--- src/rtl/spi_segment_rx_pkg.sv ---
// -----------------------------------------------------------------------------
// spi_seg_pkg
// Shared constants and helpers for the SPI segment receiver.
//   FRAME_BITS      : bits per SPI frame (RW + 7-bit ADDR + 8-bit DATA)
//   ADDR_SEG/CTRL   : register addresses of the segment and control registers
//   CTRL_*_BIT      : control register bit positions
//   SEG_BLANK       : segment pattern for a blanked, non-inverted display
//   frame_phase_e   : receiver phase derived from CS_N and the bit counter
//   seg_drive()     : maps segment + control registers to the segment bus
// -----------------------------------------------------------------------------
package spi_seg_pkg;

  localparam int FRAME_BITS = 16;
  localparam int CNT_W      = 5;

  localparam logic [6:0] ADDR_SEG  = 7'h00;
  localparam logic [6:0] ADDR_CTRL = 7'h01;

  localparam int CTRL_EN_BIT  = 0;
  localparam int CTRL_INV_BIT = 1;

  localparam logic [7:0] SEG_BLANK = 8'h00;

  // Bit counter landmarks: value held before the bit is taken.
  localparam logic [CNT_W-1:0] CNT_HDR_LAST = CNT_W'(7);   // 8th bit completes RW+ADDR
  localparam logic [CNT_W-1:0] CNT_LAST     = CNT_W'(FRAME_BITS - 1);
  localparam logic [CNT_W-1:0] CNT_FULL     = CNT_W'(FRAME_BITS);
  // First falling edge that advances readback data (falls after rises 9..15).
  localparam logic [CNT_W-1:0] CNT_TX_FIRST = CNT_W'(9);

  typedef enum logic [1:0] {
    PH_IDLE  = 2'd0,  // CS_N high or frame not armed
    PH_SHIFT = 2'd1,  // 0..15 bits received
    PH_DONE  = 2'd2   // 16 bits received, further edges ignored
  } frame_phase_e;

  // Enabled: pattern, optionally inverted. Disabled: blank at the chosen polarity.
  function automatic logic [7:0] seg_drive(input logic [7:0] seg, input logic [7:0] ctrl);
    logic [7:0] pol;
    pol = {8{ctrl[CTRL_INV_BIT]}};
    if (ctrl[CTRL_EN_BIT]) begin
      return seg ^ pol;
    end
    return SEG_BLANK ^ pol;
  endfunction

endpackage

--- src/rtl/spi_segment_rx_if.sv ---
// -----------------------------------------------------------------------------
// spi_segment_rx_if
// Bundles the SPI pins and the decoded outputs of the segment receiver.
//   spi_sclk/spi_cs_n/spi_mosi : SPI master -> receiver (asynchronous)
//   spi_miso/spi_miso_oe       : readback data and its output enable
//   seg_out                    : registered segment drive {dp,g,f,e,d,c,b,a}
//   frame_valid/frame_err      : one-clock status pulses
// Modports: master = SPI host side, slave = receiver side.
// -----------------------------------------------------------------------------
interface spi_segment_rx_if;

  logic       spi_sclk;
  logic       spi_cs_n;
  logic       spi_mosi;
  logic       spi_miso;
  logic       spi_miso_oe;
  logic [7:0] seg_out;
  logic       frame_valid;
  logic       frame_err;

  modport master (
    output spi_sclk, spi_cs_n, spi_mosi,
    input  spi_miso, spi_miso_oe, seg_out, frame_valid, frame_err
  );

  modport slave (
    input  spi_sclk, spi_cs_n, spi_mosi,
    output spi_miso, spi_miso_oe, seg_out, frame_valid, frame_err
  );

endinterface

--- src/rtl/spi_segment_rx_sync_edge.sv ---
// -----------------------------------------------------------------------------
// spi_sync_edge
// Multi-flop synchroniser for one asynchronous input plus edge detection.
//   clk      in  system clock
//   rst_n    in  synchronous active-low reset (chain clears to 0)
//   i_async  in  asynchronous input
//   o_sync   out synchronised level (SYNC_STAGES clocks of latency)
//   o_rise   out 1 in the first cycle o_sync is high
//   o_fall   out 1 in the first cycle o_sync is low
// SYNC_STAGES must be at least 2.
// -----------------------------------------------------------------------------
module spi_sync_edge #(
  parameter int SYNC_STAGES = 2
) (
  input  logic clk,
  input  logic rst_n,
  input  logic i_async,
  output logic o_sync,
  output logic o_rise,
  output logic o_fall
);

  logic [SYNC_STAGES-1:0] r_sync;
  logic [SYNC_STAGES-1:0] w_sync_next;
  logic                   r_dly;

  genvar gi;
  generate
    for (gi = 0; gi < SYNC_STAGES; gi++) begin : g_stage
      if (gi == 0) begin : g_first
        assign w_sync_next[gi] = i_async;
      end else begin : g_rest
        assign w_sync_next[gi] = r_sync[gi-1];
      end
    end
  endgenerate

  // Chain clears to 0: after reset a low input produces no edge, so a CS_N
  // already held low is never mistaken for the start of a new frame.
  always_ff @(posedge clk) begin
    if (!rst_n) begin
      r_sync <= '0;
      r_dly  <= 1'b0;
    end else begin
      r_sync <= w_sync_next;
      r_dly  <= r_sync[SYNC_STAGES-1];
    end
  end

  assign o_sync = r_sync[SYNC_STAGES-1];
  assign o_rise = o_sync & ~r_dly;
  assign o_fall = ~o_sync & r_dly;

endmodule

--- src/rtl/spi_segment_rx.sv ---
// -----------------------------------------------------------------------------
// spi_segment_rx
// SPI mode-0 slave that decodes 16-bit frames {RW, ADDR[6:0], DATA[7:0]} into
// a segment register (ADDR 0) and a control register (ADDR 1), drives a
// registered segment bus and returns register contents on MISO for reads.
//   clk    in  system clock, at least 8x SCLK
//   rst_n  in  synchronous active-low reset
//   bus    slave modport of spi_segment_rx_if (SPI pins, seg_out, pulses)
// Parameters: SYNC_STAGES (>=2), SEG_RST, CTRL_RST register reset values.
// -----------------------------------------------------------------------------
module spi_segment_rx
  import spi_seg_pkg::*;
#(
  parameter int         SYNC_STAGES = 2,
  parameter logic [7:0] SEG_RST     = 8'h00,
  parameter logic [7:0] CTRL_RST    = 8'h01
) (
  input  logic            clk,
  input  logic            rst_n,
  spi_segment_rx_if.slave bus
);

  // ---------------------------------------------------------------------------
  // Input synchronisation
  // ---------------------------------------------------------------------------
  logic w_sclk_sync, w_sclk_rise, w_sclk_fall;
  logic w_cs_sync, w_cs_rise, w_cs_fall;
  logic w_unused_sclk_level;

  spi_sync_edge #(.SYNC_STAGES(SYNC_STAGES)) u_sclk_sync (
    .clk    (clk),
    .rst_n  (rst_n),
    .i_async(bus.spi_sclk),
    .o_sync (w_sclk_sync),
    .o_rise (w_sclk_rise),
    .o_fall (w_sclk_fall)
  );

  spi_sync_edge #(.SYNC_STAGES(SYNC_STAGES)) u_cs_sync (
    .clk    (clk),
    .rst_n  (rst_n),
    .i_async(bus.spi_cs_n),
    .o_sync (w_cs_sync),
    .o_rise (w_cs_rise),
    .o_fall (w_cs_fall)
  );

  // Only SCLK edges matter; its level is not used.
  assign w_unused_sclk_level = w_sclk_sync;

  // MOSI takes the same number of stages as SCLK, so when a rising edge is
  // flagged the MOSI sample beside it is the bit the master set up for it.
  logic [SYNC_STAGES-1:0] r_mosi_sync;
  logic [SYNC_STAGES-1:0] w_mosi_next;
  logic                   w_mosi;

  genvar gi;
  generate
    for (gi = 0; gi < SYNC_STAGES; gi++) begin : g_mosi
      if (gi == 0) begin : g_first
        assign w_mosi_next[gi] = bus.spi_mosi;
      end else begin : g_rest
        assign w_mosi_next[gi] = r_mosi_sync[gi-1];
      end
    end
  endgenerate

  always_ff @(posedge clk) begin
    if (!rst_n) begin
      r_mosi_sync <= '0;
    end else begin
      r_mosi_sync <= w_mosi_next;
    end
  end

  assign w_mosi = r_mosi_sync[SYNC_STAGES-1];

  // ---------------------------------------------------------------------------
  // Receiver state
  // ---------------------------------------------------------------------------
  logic [CNT_W-1:0] r_bit_cnt;
  logic [15:0]      r_shift;
  logic             r_in_frame;     // armed by a CS_N fall seen since reset
  logic             r_load_pend;    // header complete, load readback next cycle
  logic             r_commit_pend;  // 16 bits complete, commit next cycle
  logic [7:0]       r_seg;
  logic [7:0]       r_ctrl;
  logic [6:0]       r_tx;           // remaining readback bits, MSB next
  logic             r_miso;
  logic             r_miso_oe;
  logic [7:0]       r_seg_out;
  logic             r_frame_valid;
  logic             r_frame_err;

  frame_phase_e w_phase;
  logic         w_bit_take;
  logic         w_tx_shift;
  logic         w_short_frame;
  logic [7:0]   w_rd_data;

  // Header view while bits 8..15 are still arriving: shift[7:0] = {RW, ADDR}.
  logic       w_hdr_rw;
  logic [6:0] w_hdr_addr;
  // Full-frame view once 16 bits are in.
  logic       w_frm_rw;
  logic [6:0] w_frm_addr;
  logic [7:0] w_frm_data;

  assign w_hdr_rw   = r_shift[7];
  assign w_hdr_addr = r_shift[6:0];
  assign w_frm_rw   = r_shift[15];
  assign w_frm_addr = r_shift[14:8];
  assign w_frm_data = r_shift[7:0];

  always_comb begin
    w_phase = PH_IDLE;
    if (r_in_frame) begin
      w_phase = (r_bit_cnt == CNT_FULL) ? PH_DONE : PH_SHIFT;
    end
  end

  // A CS_N edge in the same cycle overrides any SCLK edge, so a 16th rise
  // coinciding with CS_N rising never commits.
  assign w_bit_take    = w_sclk_rise && (w_phase == PH_SHIFT) && !w_cs_rise && !w_cs_fall;
  assign w_tx_shift    = w_sclk_fall && (w_phase == PH_SHIFT) && (r_bit_cnt >= CNT_TX_FIRST);
  assign w_short_frame = w_cs_rise && (w_phase == PH_SHIFT) && (r_bit_cnt != '0);

  always_comb begin
    w_rd_data = 8'h00;
    case (w_hdr_addr)
      ADDR_SEG:  w_rd_data = r_seg;
      ADDR_CTRL: w_rd_data = r_ctrl;
      default:   w_rd_data = 8'h00;
    endcase
  end

  always_ff @(posedge clk) begin
    if (!rst_n) begin
      r_bit_cnt     <= '0;
      r_shift       <= '0;
      r_in_frame    <= 1'b0;
      r_load_pend   <= 1'b0;
      r_commit_pend <= 1'b0;
      r_seg         <= SEG_RST;
      r_ctrl        <= CTRL_RST;
      r_tx          <= '0;
      r_miso        <= 1'b0;
      r_miso_oe     <= 1'b0;
      r_seg_out     <= 8'h00;
      r_frame_valid <= 1'b0;
      r_frame_err   <= 1'b0;
    end else begin
      r_frame_valid <= 1'b0;
      r_frame_err   <= 1'b0;
      r_load_pend   <= 1'b0;
      r_commit_pend <= 1'b0;

      if (w_cs_fall) begin
        r_in_frame <= 1'b1;
        r_bit_cnt  <= '0;
        r_shift    <= '0;
        r_tx       <= '0;
        r_miso     <= 1'b0;
      end else if (w_cs_rise) begin
        r_in_frame  <= 1'b0;
        r_bit_cnt   <= '0;
        r_miso      <= 1'b0;
        r_frame_err <= w_short_frame;
      end else begin
        if (w_bit_take) begin
          r_shift       <= {r_shift[14:0], w_mosi};
          r_bit_cnt     <= r_bit_cnt + 1'b1;
          r_load_pend   <= (r_bit_cnt == CNT_HDR_LAST);
          r_commit_pend <= (r_bit_cnt == CNT_LAST);
        end
        if (r_load_pend) begin
          if (w_hdr_rw) begin
            r_tx   <= w_rd_data[6:0];
            r_miso <= w_rd_data[7];
          end
        end else if (w_tx_shift) begin
          r_tx   <= {r_tx[5:0], 1'b0};
          r_miso <= r_tx[6];
        end
      end

      // The frame is already complete here, so a CS_N rise in this cycle
      // does not cancel it.
      if (r_commit_pend) begin
        r_frame_valid <= 1'b1;
        if (!w_frm_rw) begin
          case (w_frm_addr)
            ADDR_SEG:  r_seg  <= w_frm_data;
            ADDR_CTRL: r_ctrl <= w_frm_data;
            default:   ;
          endcase
        end
      end

      r_miso_oe <= !w_cs_sync && (r_in_frame || w_cs_fall);
      r_seg_out <= seg_drive(r_seg, r_ctrl);
    end
  end

  assign bus.spi_miso    = r_miso;
  assign bus.spi_miso_oe = r_miso_oe;
  assign bus.seg_out     = r_seg_out;
  assign bus.frame_valid = r_frame_valid;
  assign bus.frame_err   = r_frame_err;

endmodule
--- src/flat_wrapper.sv ---
// flat-port wrapper written by rule: the top's interface ports become plain ports
module spi_segment_rx_flat import spi_seg_pkg::*;
#(
  parameter int         SYNC_STAGES = 2,
  parameter logic [7:0] SEG_RST     = 8'h00,
  parameter logic [7:0] CTRL_RST    = 8'h01
)
  (clk, rst_n, bus_spi_sclk, bus_spi_cs_n, bus_spi_mosi, bus_spi_miso, bus_spi_miso_oe, bus_seg_out, bus_frame_valid, bus_frame_err);
  spi_segment_rx_if bus_i ();
  input  logic clk;
  input  logic rst_n;
  input wire logic [$bits(bus_i.spi_sclk)-1:0] bus_spi_sclk;
  input wire logic [$bits(bus_i.spi_cs_n)-1:0] bus_spi_cs_n;
  input wire logic [$bits(bus_i.spi_mosi)-1:0] bus_spi_mosi;
  output wire logic [$bits(bus_i.spi_miso)-1:0] bus_spi_miso;
  output wire logic [$bits(bus_i.spi_miso_oe)-1:0] bus_spi_miso_oe;
  output wire logic [$bits(bus_i.seg_out)-1:0] bus_seg_out;
  output wire logic [$bits(bus_i.frame_valid)-1:0] bus_frame_valid;
  output wire logic [$bits(bus_i.frame_err)-1:0] bus_frame_err;
  assign bus_i.spi_sclk = bus_spi_sclk;
  assign bus_i.spi_cs_n = bus_spi_cs_n;
  assign bus_i.spi_mosi = bus_spi_mosi;
  assign bus_spi_miso = bus_i.spi_miso;
  assign bus_spi_miso_oe = bus_i.spi_miso_oe;
  assign bus_seg_out = bus_i.seg_out;
  assign bus_frame_valid = bus_i.frame_valid;
  assign bus_frame_err = bus_i.frame_err;
  spi_segment_rx #(.SYNC_STAGES(SYNC_STAGES), .SEG_RST(SEG_RST), .CTRL_RST(CTRL_RST)) u_core (.clk(clk), .rst_n(rst_n), .bus(bus_i));
endmodule
--- config.mk ---
export PLATFORM = asap7
export DESIGN_NAME = spi_segment_rx_flat
export DESIGN_NICKNAME = d
export VERILOG_FILES = /design/src/rtl/spi_segment_rx_pkg.sv /design/src/rtl/spi_segment_rx_if.sv /design/src/rtl/spi_segment_rx_sync_edge.sv /design/src/rtl/spi_segment_rx.sv /design/src/flat_wrapper.sv
export SDC_FILE = /design/constraint.sdc
export NUM_CORES = 1
export LEC_CHECK = 0
export BUFFER_PORTS_ARGS = -buffer_cell BUFx2_ASAP7_75t_R
export CAP_MARGIN = 20
export CORE_MARGIN = 2.5
export CORE_UTILIZATION = 35
export CORNER = BC
export CTS_BUF_LIST = BUFx2_ASAP7_75t_R
export CTS_CLUSTER_DIAMETER = 25
export DETAILED_ROUTE_END_ITERATION = 7
export GPL_TIMING_DRIVEN = 0
export SLEW_MARGIN = 5
export SYNTH_ARGS = -nofsm -noshare
export SYNTH_HDL_FRONTEND = slang
export SYNTH_SLANG_ARGS = --single-unit
--- constraint.sdc ---
# times in ps, capacitances in fF
create_clock -name clk -period 367 [get_ports clk]
set_clock_uncertainty 5 [all_clocks]
set_input_delay 55.05 -clock clk [delete_from_list [all_inputs] [get_ports clk]]
set_output_delay 55.05 -clock clk [all_outputs]
set_load 2 [all_outputs]
==> impl_results.md, run 1 <==
- Outcome: finished, final reports clean
- TritonCTS clock tree: built
- Internal power: 318 uW
- Highest Clock Rate: around 4800 MHz
- Maximum number of pins on one net before global-route repair: 11
- Post-route M2 wirelength: 327 microns
- Category of the most critical setup path: reg2reg
- Count of mapped cells out of synthesis: 314
- Gate power share: under 10%
- Maximum fanout along the worst path: 6
- Sw Ratio: between 20% and 30%
- Drt initial violations: 81
- Maximum VDD drop: between 3 and 4 mV
- Number of setup violations in the final report: 0
- Placement Rows: 39
- Total of warnings raised by yosys: 1
- Die Span X: approximately 16 microns
- Fraction of layout cells with a size suffix above 1: 34.3%
- Crit end category: flop
- Number of nets at the end of the flow: 346
- Hold Violations, Final: 0
- Bufs on Longest Clock Path: 2
- Global router's overall resource usage: 3.71%
- Area share of the leading cell type in the synthesized netlist: 46.8%
- Required time of the critical path: 401 ps
- DRC violation count after routing: 0
- Number of standard cells in the layout, taps in and fillers out: 422
- Leading cell types in the layout, fill and taps excluded: 67 x DFFHQNx1, 51 x NAND2x1, 50 x INVx1
- Worst EP arrival: roughly 240 ps
- Number of violations of the max-capacitance limit: 0
- Count of buffering cells on the critical path with inverters included: 0
- Aggregate global routing overflow: 0
- Setup repair after global routing missed its margin: no
- Worst-path clk slew: 25 ps
- Synthesized area per cell: between 0.1 and 0.15 sq um
- CP peak stage delay: 57 ps
- Slowest cell on the critical path: DFFHQNx1
- Area inside the core boundary: 114 sq um
- Height of the die: roughly 16 microns
- Die ar.: roughly 250 sq um
- Tcrit/Tclk final: 57.0%
- Synthesized area: 41.7 sq um
- Cell family with most CP delay: simple AND/OR/NAND/NOR gates
- Clock tree root driver cell: BUFx2
- Number of antenna-violating nets in the routed design: 0
- Transition at the pin with the smallest max-transition slack: 64.7 ps
- Top-level port count: 17
- Worst slew margin relative to its limit: 79.8%
- Max layer used: M5
- TritonCTS Sinks: 67
- Wire length on M3: 345 microns
- Initial standard-cell utilization of the core: 36.5%
- Design area: around 46 sq um
- Total negative setup slack: 0 ps
- Port bufs: 16
- Net count after synthesis: 319
- Element type at the critical path start: flop
- Top cell type by total area after synthesis: DFFHQNx1
- Post-cts gate resize count: 0
- Wire length on M4: 44 microns
- First-pass GRT wire length: 1.19 mm
- Routed wirelength normalized by instance count: approximately 1.8 microns
- Path class of the lowest-slack min-delay path: in2reg
- Max Transition Viols Final: 0
- Flop and latch count out of synthesis: 67
- Cell types occupying the most area after synthesis: DFFHQNx1 47%, OA211x2 11%, NAND2x1 11%
- H-tree levels: 3
- Via density: 6.11
- Most common library cell in the layout ignoring fill and taps: DFFHQNx1
- Number of detailed-route iterations in the first pass: 3
- Gp weighted congestion: 0.550
- Yosys cell types: 30
- Drt total wl: roughly 740 microns
- Layout-stage area growth over the synthesis result: 10.5%
- Portion of the post-synthesis area used by sequential elements: 46.8%
- Inserted Diodes: 0
- Post-placement cell area: 45.2 sq um
- Count of hold-fix buffers inserted at cts: 0
- Post-DP HPWL: around 540 microns
- Clock share of power: 31.1%
- Clock insertion delay at the later pin of the skew report: roughly 47 ps
- Cell leakage power: 31.3 nW
- Vias post-DR: 2,580
- Proportion of power drawn by flip-flops and latches: 65.5%
- Number of buffers inserted by post-CTS setup repair: 0
- Pwr dens: 9160 nW/um^2
- Dominant cell type by count on the critical path: XOR2x2
- Final period demand of the worst path: 209 ps
- Placed Cells: 408
- Number of global-route vias before repair: 2,398
- CP Cell Sequence: XOR2x2 > OR5x1 > OR3x2 > XOR2x2 > AND2x2
- Reported net switching power: 104 uW
- Inserted Clock Buffers: 9
- Setup slack of the worst register-to-register path: 158 ps
==> kinds of logic (layout without fill, tap and decap cells) <==
kind of cell,count (synthesis),count (layout),share of synthesized area [%]
buf+inv,69,99,9.79
compound gates,63,63,17.4
fa+ha+maj,1,1,0.315
flops,67,67,46.8
xor+xnor,4,4,1.57
simple gates,110,110,24.1
==> state kept, by name (all words and copies together), names as in the netlist, 5 cells and up <==
| signal | flops |
|---|---|
| u_core.r_ctrl | 8 |
| u_core.bus.seg_out | 8 |
| u_core.r_shift | 16 |
| u_core.r_tx | 7 |
| u_core.r_seg | 8 |
| u_core.r_bit_cnt | 5 |
==> final cells by class <==
cell class | instances | area, sq um
Sequential cell | 67 | 19.5
Buffer | 19 | 1.90
Timing Repair Buffer | 16 | 1.17
Inverter | 50 | 2.19
Clock inverter | 5 | 0.292
Multi-Input combinational cell | 178 | 18.1
Clock buffer | 9 | 0.656
Fill cell | 575 | 68.2
Tap cell | 78 | 2.27
==> cells in the mapped netlist <==
master	instances
BUFx2	12
XOR2x2	2
OR4x1	1
XNOR2x2	1
XNOR2x1	1
OA22x2	1
OR3x2	1
DFFHQNx1	67
OA211x2	41
AND5x1	3
OR5x1	1
AO32x1	7
AO21x1	3
BUFx12f	1
AND2x6	1
MAJx2	1
OR2x2	2
INVx1	50
AND3x1	14
OA21x2	3
NAND2x2	2
AND4x2	1
BUFx3	2
BUFx6f	4
AND4x1	4
OR3x1	15
AND2x2	13
NOR2x1	1
OAI21x1	8
NAND2x1	51
==> final timing paths <==
kind	from	to	cells after the start
worst max-delay path	u_core.u_cs_sync.r_dly	u_core.r_bit_cnt[4]	5
worst min-delay path	bus_spi_sclk	u_core.u_sclk_sync.r_sync[0]	2
worst max register to register	u_core.u_cs_sync.r_dly	u_core.r_bit_cnt[4]	5
worst min register to register	u_core.u_sclk_sync.r_sync[0]	u_core.u_sclk_sync.r_sync[1]	2
==> stage by stage <==
step	setup slack, ps	hold slack (ps)	total power [mW]	utilization, %
floorplan	164	36.3	0.299	-
global placement	159	36.7	0.302	39.5
detailed placement	158	36.6	0.302	39.5
CTS	159	11.4	0.426	40.3
global route	155	8.43	0.436	40.3
finish	158	13.6	0.422	40.3
==> metal layers <==
layer / GRT usage, % / vias to the layer above
M4: 1.47 / 21
M7: 0 / -
M3: 6.88 / 98
M6: 0 / 0
M2: 8.50 / 1361
M5: 1.27 / 0
M1: - / 1100
==> power by group through the flow <==
stage / sequential [mW] / combinational, mW / clock [mW]
5_1_grt: 0.277 / 0.0151 / 0.144
6_report: 0.277 / 0.0143 / 0.131
2_1_floorplan: 0.288 / 0.0113 / 0
3_3_place_gp: 0.288 / 0.0142 / 0
4_1_cts: 0.277 / 0.0144 / 0.135
3_5_place_dp: 0.288 / 0.0143 / 0
Power figures use the tool's default switching activity.
==> run 2, diff against run 1 <==
==> constraint.sdc (replaced) <==
# times in ps, capacitances in fF
create_clock -name clk -period 170 [get_ports clk]
set_clock_uncertainty 5 [all_clocks]
set_input_delay 25.5 -clock clk [delete_from_list [all_inputs] [get_ports clk]]
set_output_delay 25.5 -clock clk [all_outputs]
set_load 2 [all_outputs]
==> impl_results.md, run 2 (same netlist as run 1, synthesis figures left out) <==
- Startpoint of the worst register-to-register path: u_core.u_cs_sync.r_dly
- First-pass GRT wire length: 1.27 mm
- TritonCTS Sinks: 67
- Maximum VDD drop: 5.00 mV
- Gp weighted congestion: 0.545
- Port bufs: 16
- Layout-stage area growth over the synthesis result: 21.4%
- TritonCTS clock tree: built
- Hold Violations, Final: 0
- Setup repair after global routing missed its margin: yes
- Top-level port count: 17
- Startpoint of the most critical hold path: bus_spi_mosi
- Leading cell types in the layout, fill and taps excluded: 63 x DFFHQNx1, 49 x INVx1, 44 x BUFx2
- Worst EP arrival: 229 ps
- DRC violation count after routing: 0
- Number of antenna-violating nets in the routed design: 0
- Failing checks: setup timing
- Initial standard-cell utilization of the core: around 36%
- Element type at the critical path start: flop
- Fraction of layout cells with a size suffix above 1: 44.9%
- Number of nets at the end of the flow: 379
- Pre-CTS setup slack: -29.8 ps
- Number of global-route vias before repair: 2,583
- Maximum number of pins on one net before global-route repair: 12
- Aggregate global routing overflow: 0
- Number of filler cells placed in the layout: between 500 and 600
- Routed wirelength normalized by instance count: 1.71 microns
- Drt total wl: 781 microns
- Via density: 6.09
- Highest Clock Rate: between 5000 and 6000 MHz
- Path depth of the worst reg2reg path: 7
- Path class of the lowest-slack min-delay path: in2reg
- Height of the die: 15.9 microns
- Max Transition Viols Final: 0
- Slack of the critical path: -19.5 ps
- Number of setup violations in the final report: 37
- Tcrit/Tclk final: 111%
- Crit end category: flop
- Outcome: finished, violations left
- H-tree levels: 3
- Worst slew margin relative to its limit: 79.4%
- Vias post-DR: 2,781
- Number of detailed-route iterations in the first pass: 3
- Endpoint of the worst register-to-register path: u_core.r_shift[1]
- Pwr dens: 18,700 nW/um^2
- Most common library cell in the layout ignoring fill and taps: DFFHQNx1
- Cell leakage power: 37.6 nW
- Setup slack of the worst register-to-register path: -19 ps
- Maximum fanout along the worst path: 7
- Placement Rows: 39
- Final period demand of the worst path: 189 ps
- Placed Cells: 408
- Bufs on Longest Clock Path: 2
- Top reg by flops: u_core.r_shift
- Number of standard cells in the layout, taps in and fillers out: 457
- Transition at the pin with the smallest max-transition slack: 66.0 ps
- Total negative setup slack: -396 ps
- Area inside the core boundary: 114 sq um
- Worst hold slack: 7.32 ps
- Number of violations of the max-capacitance limit: 0
- Category of the most critical setup path: reg2reg
- Largest register FFs: 16
- Inserted Clock Buffers: 9
- Clock insertion delay at the later pin of the skew report: between 40 and 50 ps
- Inserted Diodes: 0
- Die ar.: 253 sq um
- Required time of the critical path: 209 ps
- Post-DP HPWL: between 500 and 600 microns
- Global router's overall resource usage: 3.90%
- Cells on Worst Hold Path: 4
- Worst-path clk slew: 25 ps
- Drt initial violations: 72
- Worst Hold Path EP: u_core.r_mosi_sync[0]
- Clock tree root driver cell: BUFx2
- Overall power of the completed layout: 945 uW
- Die Span X: 15.9 microns
-- run 2: what timing repair did --
| item | CTS | global route |
|---|---|---|
| setup buffers | 22 | 3 |
| gates resized for setup | 8 | 4 |
| cloned | 4 | 0 |
| hold buffers | 6 | 0 |
| pin swaps | 18 | 16 |
| hold endpoints to repair | 3 | 0 |
| setup endpoints to repair | 45 | 45 |
-- run 2: stage by stage --
stage               utilization [%]  instance area, sq um
finish                         44.3                  50.6
global route                   44.3                  50.6
CTS                            44.0                  50.3
detailed placement             40.3                  46.0
global placement               40.3                  46.0
floorplan                         -                  42.6
-- run 2: layer usage --
metal,routed length (microns),track usage [%],vias to the layer above
M1,-,-,1172
M7,0,0,-
M4,36,0.955,23
M3,364,7.13,97
M5,27,1.66,0
M6,0,0,0
M2,353,9.33,1489
-- run 2: worst max-delay path, stage by stage, from the launching register on --
cell and delay [ps]:
DFFHQNx2 51, XNOR2x1 19, AND4x1 26, OA21x2 18, BUFx6f 16, BUFx3 16
NAND2x1 5, OA211x2 27
-- run 2: final cells by class --
type                       count  area (sq um)  share of cell area (%)
inverter                      50          2.20                    4.35
clock inverter                 6         0.394                   0.777
multi-input combinational    179          19.2                    37.9
timing repair buffer          50          4.37                    8.64
clock buffer                  10         0.729                    1.44
buffer                        17          1.90                    3.74
sequential                    67          19.6                    38.7
tap                           78          2.27                    4.49
-- run 2: worst max path at each step --
stage	startpoint	to	cells past startpoint	slack, ps
6_report	u_core.u_cs_sync.r_dly	u_core.r_shift[1]	7	-19
3_5_place_dp	u_core.u_cs_sync.r_dly	u_core.r_shift[14]	7	-30
3_3_place_gp	u_core.u_cs_sync.r_dly	u_core.r_shift[11]	7	-28
4_1_cts	u_core.u_cs_sync.r_dly	u_core.r_shift[1]	7	-17
2_1_floorplan	u_core.u_cs_sync.r_dly	u_core.r_bit_cnt[4]	5	-21
5_1_grt	u_core.u_cs_sync.r_dly	u_core.r_shift[1]	7	-23
-- run 2: report_power, final --
part	total, mW	internal (mW)	switching, mW
sequential	0.597	0.594	0.00294
combinational	0.0374	0.0184	0.0190
clock	0.311	0.0923	0.219
==> run 3, diff against run 2 <==
--- a/config.mk
+++ b/config.mk
@@ -14,7 +14,8 @@
 export CTS_CLUSTER_DIAMETER = 25
 export DETAILED_ROUTE_END_ITERATION = 7
 export GPL_TIMING_DRIVEN = 0
-export SLEW_MARGIN = 5
+export REMOVE_ABC_BUFFERS = 1
+export SLEW_MARGIN = 10
 export SYNTH_ARGS = -nofsm -noshare
 export SYNTH_HDL_FRONTEND = slang
 export SYNTH_SLANG_ARGS = --single-unit
==> impl_results.md, run 3 (same netlist as run 1, synthesis figures left out) <==
- Outcome: finished, violations left
- Failing checks: setup timing
- Final period demand of the worst path: 188 ps
- Bufs on Longest Clock Path: 2
- Worst setup path startpoint: u_core.u_cs_sync.r_dly
- Sequential cell area: 19.7 sq um
- Largest register FFs: 16
- Die Span X: 15.9 microns
- Area taken by multi-input logic gates: approximately 19 sq um
- Number of nets at the end of the flow: 359
- Number of detailed-route iterations in the first pass: 4
- Drt initial violations: 64
- Worst hold slack: about 6.5 ps
- Placement Rows: 39
- Pre-CTS setup slack: -58.3 ps
- Maximum number of pins on one net before global-route repair: 40
- Top-level port count: 17
- TritonCTS Sinks: 67
- Pwr dens: 19,500 nW/um^2
- Startpoint of the worst register-to-register path: u_core.u_cs_sync.r_dly
- Cell leakage power: 33.7 nW
- Leading cell types in the layout, fill and taps excluded: 59 x DFFHQNx1, 52 x NAND2x1, 48 x INVx1
- Crit end category: flop
- Hold Violations, Final: 0
- Height of the die: 15.9 microns
- Number of global-route vias before repair: 2,461
- Drt total wl: 734 microns
- Clock insertion delay at the later pin of the skew report: 46 ps
- Vias post-DR: 2,736
- Required time of the critical path: between 200 and 250 ps
- Startpoint of the most critical hold path: bus_spi_sclk
- Worst EP arrival: 222 ps
- Inserted Diodes: 0
- Routed wirelength normalized by instance count: between 1.5 and 2 microns
- Post-placement cell area: 43.3 sq um
- Layout-stage area growth over the synthesis result: 15.6%
- Transition at the pin with the smallest max-transition slack: slightly above 100 ps
- Worst-path clk slew: between 20 and 30 ps
- Max Transition Viols Final: 0
- Element type at the critical path start: flop
- Number of filler cells placed in the layout: 595
- First-pass GRT wire length: 1.18 mm
- Number of setup violations in the final report: 25
- H-tree levels: 3
- Top reg by flops: u_core.r_shift
- Path class of the lowest-slack min-delay path: in2reg
- Global router's overall resource usage: roughly 3.6%
- Highest Clock Rate: around 5300 MHz
- Worst slew margin relative to its limit: 67.5%
- Number of violations of the max-capacitance limit: 0
- Total negative setup slack: -232 ps
- Initial standard-cell utilization of the core: 36.5%
- Post-DP HPWL: about 430 microns
- Slack of the critical path: -17.6 ps
- Inserted Clock Buffers: 9
- Via density: 6.28
- Area inside the core boundary: between 100 and 150 sq um
- Clock tree root driver cell: BUFx2
- Most common library cell in the layout ignoring fill and taps: DFFHQNx1
- Fraction of layout cells with a size suffix above 1: ~41%
- TritonCTS clock tree: built
- Number of antenna-violating nets in the routed design: 0
- Design area: 48.2 sq um
- Gp weighted congestion: 0.526
- DRC violation count after routing: 0
- Maximum fanout along the worst path: 4
- Maximum VDD drop: 6.99 mV
- Die ar.: 253 sq um
- Category of the most critical setup path: reg2reg
- Aggregate global routing overflow: 0
- Port bufs: 16
- Tcrit/Tclk final: 110%
- Setup repair after global routing missed its margin: yes
run 3: timing repair:
item                                    CTS  global route
hold endpoints to repair                  3             0
endpoints found under the setup margin   45            44
gates cloned                              6             0
hold buffers                              6             0
setup buffers                            20             0
gates resized for setup                  18             1
pin swaps                                36             7
run 3: path summary, 6_finish.rpt:
| path | to | slack (ps) | cells after the start |
|---|---|---|---|
| max reg2reg | u_core.r_bit_cnt[4] | -18 | 5 |
| max | u_core.r_bit_cnt[4] | -18 | 5 |
| min reg2reg | u_core.r_mosi_sync[1] | 37 | 2 |
| min | u_core.u_sclk_sync.r_sync[0] | 6 | 4 |
run 3: report_power, final:
part	total (mW)	switching, mW	internal, mW
Clock	0.309	0.217	0.0921
Sequential	0.597	0.00306	0.594
Combinational	0.0328	0.0175	0.0153
Total	0.939	0.237	0.702
run 3: stage by stage:
| step | power, mW | util [%] | instances |
|---|---|---|---|
| floorplan | 0.639 | - | 295 |
| global placement | 0.648 | 37.8 | 389 |
| detailed placement | 0.648 | 37.8 | 389 |
| CTS | 0.945 | 42.1 | 436 |
| global route | 0.963 | 42.2 | 436 |
| finish | 0.939 | 42.2 | 436 |
run 3: cell type report:
class | instances | area share [%]
sequential | 67 | 40.8
inverter | 50 | 4.60
clock inverter | 5 | 0.756
clock buffer | 10 | 1.51
multi-input combinational | 182 | 39.7
tap | 78 | 4.72
timing repair buffer | 44 | 7.92
run 3: worst max-delay path, stage by stage (launching register included):
cell and delay (ps):
DFFHQNx2 52, XOR2x2 24, OR5x1 34, OR3x2 28
XOR2x2 24, AND2x2 14
run 3: layer usage:
layer  routed length (microns)  part of all wire, %  vias to the layer above  GRT usage [%]
M1                           -                    -                     1135              -
M2                         317                   43                     1474           8.19
M3                         353                   48                      110           6.96
M4                          48                  6.5                       17           1.38
M5                          15                  2.0                        0          0.956
M6                           0                    0                        0              0
M7                           0                    0                        -              0
